==> src/rtl/lanzones_mem_arbiter_if.sv <==
// Bus bundle between the lanzones fetch/load-store requesters, the arbiter and the memory model.
// The master modport is the arbiter side; slave is the requesters plus memory.
interface lanzones_mem_arbiter_if #(
  parameter int unsigned AW = 32,
  parameter int unsigned DW = 32
);
  logic          IReq;
  logic [AW-1:0] IAddr;
  logic          IGnt;
  logic          IVld;
  logic [DW-1:0] IData;
  logic          IErr;

  logic          DReq;
  logic [AW-1:0] DAddr;
  logic [DW-1:0] DWData;
  logic          DWEn;
  logic          DGnt;
  logic          DVld;
  logic [DW-1:0] DData;
  logic          DErr;

  logic          RRdy;
  logic [AW-1:0] RAddr;
  logic [DW-1:0] RWData;
  logic          RWEn;
  logic          RVld;
  logic [DW-1:0] RData;

  logic          Busy;

  modport master (
    input  IReq, IAddr, DReq, DAddr, DWData, DWEn, RVld, RData,
    output IGnt, IVld, IData, IErr, DGnt, DVld, DData, DErr,
    output RRdy, RAddr, RWData, RWEn, Busy
  );

  modport slave (
    output IReq, IAddr, DReq, DAddr, DWData, DWEn, RVld, RData,
    input  IGnt, IVld, IData, IErr, DGnt, DVld, DData, DErr,
    input  RRdy, RAddr, RWData, RWEn, Busy
  );
endinterface

==> src/rtl/lanzones_mem_arbiter.sv <==
// Round-robin arbiter sharing one memory port between fetch (I) and load/store (D),
// one transaction in flight, with a watchdog that aborts accesses hung in WAIT.
module lanzones_mem_arbiter #(
  parameter int unsigned AW      = 32,
  parameter int unsigned DW      = 32,
  parameter int unsigned TIMEOUT = 16
) (
  input  logic                  clk,
  input  logic                  rstn,
  lanzones_mem_arbiter_if.master bus
);

  localparam int unsigned WDW = (TIMEOUT > 0) ? $clog2(TIMEOUT + 1) : 1;

  typedef enum logic [1:0] {
    IDLE  = 2'd0,
    ISSUE = 2'd1,
    WAIT  = 2'd2
  } state_t;

  state_t         state;
  logic           owner_d;
  logic           ptr_d;
  logic           wen_q;
  logic [WDW-1:0] wdog;

  logic           ignt, ivld, ierr, dgnt, dvld, derr;
  logic [DW-1:0]  idata, ddata;
  logic           rrdy, rwen, busy;
  logic [AW-1:0]  raddr;
  logic [DW-1:0]  rwdata;

  logic           pick_d_c;
  logic           both_c;
  logic [WDW-1:0] wdog_nxt_c;
  logic           expire_c;

  // Winner selection and watchdog look-ahead
  always_comb begin
    both_c     = bus.IReq & bus.DReq;
    pick_d_c   = bus.DReq & (~bus.IReq | ptr_d);
    wdog_nxt_c = (&wdog) ? wdog : wdog + WDW'(1);
    expire_c   = (TIMEOUT != 0) && (wdog_nxt_c == WDW'(TIMEOUT));
  end

  always_ff @(posedge clk or negedge rstn) begin
    if (!rstn) begin
      state   <= IDLE;
      owner_d <= 1'b0;
      ptr_d   <= 1'b1;
      wen_q   <= 1'b0;
      wdog    <= '0;
      ignt    <= 1'b0;
      ivld    <= 1'b0;
      ierr    <= 1'b0;
      idata   <= '0;
      dgnt    <= 1'b0;
      dvld    <= 1'b0;
      derr    <= 1'b0;
      ddata   <= '0;
      rrdy    <= 1'b0;
      rwen    <= 1'b0;
      raddr   <= '0;
      rwdata  <= '0;
      busy    <= 1'b0;
    end else begin
      ignt  <= 1'b0;
      ivld  <= 1'b0;
      ierr  <= 1'b0;
      idata <= '0;
      dgnt  <= 1'b0;
      dvld  <= 1'b0;
      derr  <= 1'b0;
      ddata <= '0;
      rrdy  <= 1'b0;
      rwen  <= 1'b0;

      case (state)
        IDLE: begin
          if (bus.IReq | bus.DReq) begin
            owner_d <= pick_d_c;
            wen_q   <= pick_d_c & bus.DWEn;
            raddr   <= pick_d_c ? bus.DAddr : bus.IAddr;
            rwdata  <= pick_d_c ? bus.DWData : '0;
            ignt    <= ~pick_d_c;
            dgnt    <= pick_d_c;
            rrdy    <= 1'b1;
            rwen    <= pick_d_c & bus.DWEn;
            // Only a contested slot moves the pointer, towards the loser
            if (both_c) ptr_d <= ~pick_d_c;
            busy    <= 1'b1;
            state   <= ISSUE;
          end
        end

        ISSUE: begin
          wdog  <= '0;
          state <= WAIT;
        end

        WAIT: begin
          // A response on the expiry edge still counts as a good completion
          if (bus.RVld) begin
            if (owner_d) begin
              dvld  <= 1'b1;
              ddata <= wen_q ? '0 : bus.RData;
            end else begin
              ivld  <= 1'b1;
              idata <= bus.RData;
            end
            wdog  <= '0;
            busy  <= 1'b0;
            state <= IDLE;
          end else if (expire_c) begin
            dvld  <= owner_d;
            derr  <= owner_d;
            ivld  <= ~owner_d;
            ierr  <= ~owner_d;
            wdog  <= '0;
            busy  <= 1'b0;
            state <= IDLE;
          end else begin
            wdog  <= wdog_nxt_c;
          end
        end

        default: begin
          busy  <= 1'b0;
          state <= IDLE;
        end
      endcase
    end
  end

  assign bus.IGnt   = ignt;
  assign bus.IVld   = ivld;
  assign bus.IData  = idata;
  assign bus.IErr   = ierr;
  assign bus.DGnt   = dgnt;
  assign bus.DVld   = dvld;
  assign bus.DData  = ddata;
  assign bus.DErr   = derr;
  assign bus.RRdy   = rrdy;
  assign bus.RAddr  = raddr;
  assign bus.RWData = rwdata;
  assign bus.RWEn   = rwen;
  assign bus.Busy   = busy;

endmodule

==> src/flat_wrapper.sv <==
// flat-port wrapper written by rule: the top's interface ports become plain ports
module lanzones_mem_arbiter_flat 
#(
  parameter int unsigned AW      = 32,
  parameter int unsigned DW      = 32,
  parameter int unsigned TIMEOUT = 16
)
  (clk, rstn, bus_IReq, bus_IAddr, bus_DReq, bus_DAddr, bus_DWData, bus_DWEn, bus_RVld, bus_RData, bus_IGnt, bus_IVld, bus_IData, bus_IErr, bus_DGnt, bus_DVld, bus_DData, bus_DErr, bus_RRdy, bus_RAddr, bus_RWData, bus_RWEn, bus_Busy);
  lanzones_mem_arbiter_if #(.AW(AW), .DW(DW)) bus_i ();
  input  logic clk;
  input  logic rstn;
  input wire logic [$bits(bus_i.IReq)-1:0] bus_IReq;
  input wire logic [$bits(bus_i.IAddr)-1:0] bus_IAddr;
  input wire logic [$bits(bus_i.DReq)-1:0] bus_DReq;
  input wire logic [$bits(bus_i.DAddr)-1:0] bus_DAddr;
  input wire logic [$bits(bus_i.DWData)-1:0] bus_DWData;
  input wire logic [$bits(bus_i.DWEn)-1:0] bus_DWEn;
  input wire logic [$bits(bus_i.RVld)-1:0] bus_RVld;
  input wire logic [$bits(bus_i.RData)-1:0] bus_RData;
  output wire logic [$bits(bus_i.IGnt)-1:0] bus_IGnt;
  output wire logic [$bits(bus_i.IVld)-1:0] bus_IVld;
  output wire logic [$bits(bus_i.IData)-1:0] bus_IData;
  output wire logic [$bits(bus_i.IErr)-1:0] bus_IErr;
  output wire logic [$bits(bus_i.DGnt)-1:0] bus_DGnt;
  output wire logic [$bits(bus_i.DVld)-1:0] bus_DVld;
  output wire logic [$bits(bus_i.DData)-1:0] bus_DData;
  output wire logic [$bits(bus_i.DErr)-1:0] bus_DErr;
  output wire logic [$bits(bus_i.RRdy)-1:0] bus_RRdy;
  output wire logic [$bits(bus_i.RAddr)-1:0] bus_RAddr;
  output wire logic [$bits(bus_i.RWData)-1:0] bus_RWData;
  output wire logic [$bits(bus_i.RWEn)-1:0] bus_RWEn;
  output wire logic [$bits(bus_i.Busy)-1:0] bus_Busy;
  assign bus_i.IReq = bus_IReq;
  assign bus_i.IAddr = bus_IAddr;
  assign bus_i.DReq = bus_DReq;
  assign bus_i.DAddr = bus_DAddr;
  assign bus_i.DWData = bus_DWData;
  assign bus_i.DWEn = bus_DWEn;
  assign bus_i.RVld = bus_RVld;
  assign bus_i.RData = bus_RData;
  assign bus_IGnt = bus_i.IGnt;
  assign bus_IVld = bus_i.IVld;
  assign bus_IData = bus_i.IData;
  assign bus_IErr = bus_i.IErr;
  assign bus_DGnt = bus_i.DGnt;
  assign bus_DVld = bus_i.DVld;
  assign bus_DData = bus_i.DData;
  assign bus_DErr = bus_i.DErr;
  assign bus_RRdy = bus_i.RRdy;
  assign bus_RAddr = bus_i.RAddr;
  assign bus_RWData = bus_i.RWData;
  assign bus_RWEn = bus_i.RWEn;
  assign bus_Busy = bus_i.Busy;
  lanzones_mem_arbiter #(.AW(AW), .DW(DW), .TIMEOUT(TIMEOUT)) u_core (.clk(clk), .rstn(rstn), .bus(bus_i));
endmodule
==> config.mk <==
export PLATFORM = ihp-sg13g2
export DESIGN_NAME = lanzones_mem_arbiter_flat
export DESIGN_NICKNAME = d
export VERILOG_FILES = /design/src/rtl/lanzones_mem_arbiter_if.sv /design/src/rtl/lanzones_mem_arbiter.sv /design/src/flat_wrapper.sv
export SDC_FILE = /design/constraint.sdc
export NUM_CORES = 1
export LEC_CHECK = 0
export BUFFER_PORTS_ARGS = -buffer_cell sg13g2_buf_1
export CORE_MARGIN = 20
export CORE_UTILIZATION = 30
export CTS_BUF_LIST = sg13g2_buf_4 sg13g2_buf_8
export DETAILED_ROUTE_END_ITERATION = 8
export PLACE_DENSITY = 0.64
export RECOVER_POWER = 50
export SLEW_MARGIN = 0
export SYNTH_ARGS = -nofsm -noshare
export SYNTH_HDL_FRONTEND = slang
export SYNTH_SLANG_ARGS = --single-unit
export TNS_END_PERCENT = 50
==> constraint.sdc <==
create_clock -name clk -period 1.1 [get_ports clk]
set_clock_uncertainty 0.2 [all_clocks]
set_input_delay 0.055 -clock clk [delete_from_list [all_inputs] [get_ports clk]]
set_output_delay 0.055 -clock clk [all_outputs]
set_load 0.02 [all_outputs]
==> results.toml, run 1 <==
[status]
status = "finished with violations"
violations = "fanout limit, setup timing"

[finish]
seq_area_um2 = 7205
multi_input_area_um2 = 2448
final_layout_size_suffix_gt1_share_pct = 16.35
diodes = 0
nNetsFinal = 1163
n_fill_cell = 1822
area_delta_synth_final_pct = 61.34

[timing]
setup_slack_ns = -0.06089
rsz0062_at_grt = "true"
fin_crit_sh_pct = 105.5
maxSlewViolCount = 0
drv_fanout = 1
fin_tns_setup_ns = -0.8903
hold_viol = 0
fmax_mhz = 861.4
slew_headroom_pct = 91.30
tightestPinTransition_ns = 0.2180
period_needed_ns = 1.161
setup_viol = 44

[yosys]
synth_area_um2 = 10460
synth_top_cell_area_share_pct = 68.86
synth_area_leaders = "dfrbpq_1 (69%), a22oi_1 (7.0%), nor2_1 (5.1%)"
seq_area_frac_synth_pct = 68.86
synth-main-ff-cell = "dfrbpq_1"
synth_common_cells = "dfrbpq_1 (147), nor2_1 (74), inv_1 (68)"
ys_types = 25
yosysWarnings = 1
synth.most_common_cell = "dfrbpq_1"
avgSynthCellArea_um2 = 20.88
synth_seq_cells = 147
synth_area_leader_cell = "dfrbpq_1"
synthCells = 501
syn_nets = 635

[drt]
wl_per_cell_um = 31.85
ant_nets = 0
drt_wl_total_um = 33120
drtPass1Iterations = 4
vias = 5761
routed_via_density = 5.539
drtIter0Drc = 374
route.detailed.drc = 0

[worst_setup_path]
reg2reg_to = "u_core.bus.RAddr[12]$_DFFE_PN0P_"
critical_path_arrival_ns = 1.12
crit_end = "u_core.bus.RAddr[12]$_DFFE_PN0P_"
critPathLaunch = "u_core.state[0]$_DFFE_PN0P_"
rr_startpoint = "u_core.state[0]$_DFFE_PN0P_"
cp-start-kind = "flip-flop"
rr_worst_depth = 5
critPathMaxFanout = 7
required_ns = 1.06
crit_path_end_kind = "flip-flop"
crit_type = "reg -> reg"
reg2reg_slack_ns = -0.06

[global_routing]
grt_pass1_wl_um = 47610
first_global_vias = 5912
track_usage_pct = 8.359
grt_overflow_total = 0
antenna_found_initial = 0
grt_max_degree = 17

[place]
hpwl_um = 21470
place_congestion = 0.6260
portBuffers = 270

[power_and_ir_drop]
clkPwrFrac_pct = 25.0
finalPower_uw = 20100
power_density_nw_per_um2 = 1191
internal_power_uw = 14890
netSwitchingPower_uw = 5215
pwr-share-seq_pct = 47.6
p_leak_uw = 1.215
ir_drop_uv = 11120
swShare_pct = 25.94
power_frac_comb_pct = 27.4

[clocking]
cts_root_buf = "buf_8"
cts_buffers = 49
ctsHtreeMaxLevel = 5
path_clk_slew_ns = 0.03
insertion_delay_ns = 0.30
cts_max_path_buffers = 3
cts_tree = "done"
cts_sinks = 147

[flow_run]
drv_cap = 0

[die]
nWellTaps = 0
pin_count = 271
core-area_um2 = 33790
std_cell_rows = 48
fp.dieH_um = 226.7
start_util_pct = 30.95
die_x_um = 226.7
dieArea_um2 = 51400

[min_path]
hp-class = "in -> reg"
-- through the flow --
step | setup WS [ns] | utilization [%] | cells | hold slack, ns | instance area [um^2]
after floorplan | 0.004210 | - | 501 | -0.05846 | 10460
after global placement | -0.04286 | 38.19 | 833 | 0.01298 | 12900
after detailed placement | -0.08108 | 38.19 | 833 | 0.01469 | 12900
after CTS | -0.02727 | 48.66 | 1035 | 0.07260 | 16440
after global routing | -0.1215 | 49.94 | 1040 | 0.06697 | 16880
final | -0.06089 | 49.94 | 1040 | 0.08450 | 16880
-- state kept, by name (all words and copies together) (netlist names), 2 cells and up --
register / cells
u_core.bus.RWData: 32
u_core.wdog: 5
u_core.state: 2
u_core.bus.DData: 32
u_core.bus.RAddr: 32
u_core.bus.IData: 32
-- routing by layer --
layer	part of all wire [%]	global-route usage [%]	wire [um]
Metal2	50	20.85	16470
Metal3	46	13.11	15090
Metal4	4.7	0.3503	1560
Metal5	0	0	0
-- worst min path at each step --
stage / from / end / slack, ns / depth (start not counted)
floorplan: bus_DWEn / u_core.bus.RWEn$_DFF_PN0_ / -0.06 / 1
global placement: bus_RData[17] / u_core.bus.DData[17]$_DFF_PN0_ / 0.01 / 3
detailed placement: bus_RData[17] / u_core.bus.DData[17]$_DFF_PN0_ / 0.01 / 3
CTS: bus_RData[26] / u_core.bus.DData[26]$_DFF_PN0_ / 0.07 / 4
global route: bus_RData[25] / u_core.bus.DData[25]$_DFF_PN0_ / 0.07 / 4
finish: bus_RData[6] / u_core.bus.DData[6]$_DFF_PN0_ / 0.08 / 4
-- repair_timing --
item                       4_1_cts  5_1_grt
hold buffers                   135        0
hold endpoints to repair       147        0
setup buffers                    5        6
resized for setup               15       84
pin swaps                       11       33
setup endpoints to repair       78      132
-- cell type report --
| type | count | area share (%) |
|---|---|---|
| Clock buffer | 49 | 6.849 |
| Clock inverter | 13 | 0.4193 |
| Inverter | 70 | 2.344 |
| Multi-Input combinational cell | 251 | 14.50 |
| Sequential cell | 147 | 42.69 |
| Timing Repair Buffer | 510 | 33.19 |
-- cells by family after synthesis --
logic type	after synthesis	share of synthesized area, %
compound gates	113	11.06
xor+xnor	1	0.1388
buf+inv	103	9.699
simple gates	137	10.24
flops	147	68.86
-- power by group through the flow --
stage	combinational (uW)	sequential, uW	clock (uW)
2_1_floorplan	2110	10200	0
3_3_place_gp	4350	9590	0
3_5_place_dp	4420	9580	0
4_1_cts	4850	9550	5070
5_1_grt	5970	9680	5350
6_report	5500	9580	5020
-- cell usage in the layout, fill, tap and decap left out, types with 2 or more instances in the layout --
master and instances:
buf_4 10, o21ai_1 40, inv_1 81, and2_1 2, buf_16 3, nand4_1 2
nand2b_1 5, a21oi_1 3, buf_2 17, and3_2 2, dfrbpq_1 145, nor3_1 2
nand3_1 2, nand2_1 10, nand2b_2 2, dlygate4sd3_1 135, nand3b_1 2, a21o_1 2
and3_1 2, a22oi_1 67, dfrbpq_2 2, nor2_2 26, nor2_1 50, buf_8 77
nand2_2 29, buf_1 317
-- worst max-delay path: stages, from the launching register on --
cell,delay [ns]
dfrbpq_2,0.18
nor2_2,0.09
and3_2,0.23
buf_4,0.15
a22oi_1,0.09
o21ai_1,0.07
No activity file was read; power rests on OpenSTA's default activity.
==> inputs of run 2 (changes only) <==
- CORE_ASPECT_RATIO: not set -> 1.75
- CORE_UTILIZATION: 30 -> 45
- GPL_ROUTABILITY_DRIVEN: not set -> 0
- PLACE_DENSITY: 0.64 -> 0.87
==> results.toml, run 2 (same netlist as run 1, synthesis figures left out) <==
[power_and_ir_drop]
power_density_nw_per_um2 = 1215
p_leak_uw = 0.5391
ir_drop_uv = 22190
finalPower_uw = 20990

[worst_setup_path]
critPathMaxFanout = 6
reg2reg_to = "u_core.bus.RAddr[27]$_DFFE_PN0P_"
crit_type = "reg -> reg"
crit_end = "u_core.bus.RAddr[27]$_DFFE_PN0P_"
crit_path_end_kind = "flip-flop"
critPathMaxStageDelay_ns = 0.18
critPathLaunch = "u_core.state[0]$_DFFE_PN0P_"
path_cells = "nor2_2 -> buf_1 -> and3_2 -> buf_8 -> buf_16 -> a22oi_1 -> o21ai_1"
cp_slowest_cell = "dfrbpq_2"
reg2reg_slack_ns = -0.16
cp-start-kind = "flip-flop"
crit_cells = 7
rr_startpoint = "u_core.state[0]$_DFFE_PN0P_"
critical-path-top-delay-family = "buffers and inverters"
critical_path_arrival_ns = 1.22
cp.buffers_inverters = 3
required_ns = 1.06
rr_worst_depth = 7

[drt]
vias = 6267
drtIter0Drc = 558
ant_nets = 0
drt_wl_total_um = 36620
wl_per_cell_um = 34.81
routed_via_density = 5.957
route.detailed.drc = 0
drtPass1Iterations = 4

[die]
pin_count = 271
fp.dieH_um = 241.7
start_util_pct = 46.39
core-area_um2 = 22550
std_cell_rows = 52
nWellTaps = 0
die_x_um = 155.3
dieArea_um2 = 37520

[finish]
layout_common_cells = "buf_1 (325), dfrbpq_1 (145), dlygate4sd3_1 (132)"
nNetsFinal = 1175
utilization_pct = 76.58
area_delta_synth_final_pct = 65.08
diodes = 0
n_fill_cell = 735
layout_commonest_cell = "buf_1"
final_layout_size_suffix_gt1_share_pct = 18.25

[timing]
drv_fanout = 1
setup_viol = 147
period_needed_ns = 1.263
tightestPinTransition_ns = 0.2339
rsz0062_at_grt = "true"
setup_slack_ns = -0.1630
hold_viol = 0
slew_headroom_pct = 90.67
maxSlewViolCount = 0
holdWs_ns = 0.009046
fmax_mhz = 791.8
fin_crit_sh_pct = 114.8

[clocking]
path_clk_slew_ns = 0.03
cts_tree = "done"
cts_root_buf = "buf_8"
cts_buffers = 49
ctsHtreeMaxLevel = 5
cts_max_path_buffers = 3
insertion_delay_ns = 0.30
cts_sinks = 147

[flow_run]
drv_cap = 0

[global_routing]
first_global_vias = 6142
antenna_found_initial = 0
grt_pass1_wl_um = 51570
grt_overflow_total = 0
track_usage_pct = 12.81
grt_max_degree = 17

[place]
portBuffers = 270
hpwl_um = 20810

[status]
violations = "fanout limit, setup timing"
status = "finished with violations"

[min_path]
hold-path-cell-count = 5
min-delay-start = "bus_IReq"
hp-class = "in -> reg"
==> run 2: changes by cell type in the layout (fill, tap and decap cells not counted), moves of 3 or more <==
cell,delta
nor2_1,-14
buf_2,+8
buf_4,-8
dlygate4sd3_1,-3
buf_1,+8
buf_8,-4
buf_16,+10
nor2_2,+14
==> run 2: metal layers <==
layer   up-vias  wire (um)  track usage (%)
Metal3      389      15140            18.08
Metal5        -        117           0.1048
Metal2     3005      18170            33.12
Metal4        8       3192            1.927
Metal1     2865          -                -
==> run 2: repair_timing <==
action,in CTS,in global routing
setup buffers,18,10
endpoints found under the setup margin,82,141
hold buffers,132,1
hold endpoints to repair,147,2
pin swaps,48,35
gates resized for setup,26,90
==> run 2: tightest hold or removal path: cells and delay by family <==
family	cells	cell delay, ns
buf+inv	3	0.21
simple gates	2	0.20
==> run 2: how the worst min path moves through the flow <==
stage	end	slack, ns
floorplan	u_core.bus.RWEn$_DFF_PN0_	-0.06
CTS	u_core.bus.RAddr[24]$_DFFE_PN0P_	-0.22
global route	u_core.state[0]$_DFFE_PN0P_	0.03
finish	u_core.state[0]$_DFFE_PN0P_	0.009
global placement	u_core.bus.DData[12]$_DFF_PN0_	0.01
detailed placement	u_core.bus.DData[22]$_DFF_PN0_	0.02
==> run 2: layout make-up <==
cell class,count,area (um^2),area share (%)
repair buffers,522,5940,34.40
flip-flops and latches,147,7205,41.73
multi-input cells,251,2511,14.54
clock inverters,13,70.76,0.4098
clock buffers,49,1156,6.693
inverters,70,384.7,2.228
==> run 2: report_power, final <==
part	internal (uW)	switching, uW
clock network	3290	1860
registers	9150	503
logic	2820	3360
total	15300	5730
==> run 2: stage by stage <==
stage | std cells | area (um^2) | setup slack [ns] | setup TNS [ns]
after floorplan | 501 | 10460 | 0.004210 | 0
after global placement | 834 | 13130 | -0.008972 | -0.02132
after detailed placement | 834 | 13130 | -0.08798 | -3.005
after CTS | 1046 | 16850 | -0.08323 | -2.958
after global routing | 1052 | 17270 | -0.2070 | -17.67
final | 1052 | 17270 | -0.1630 | -9.251
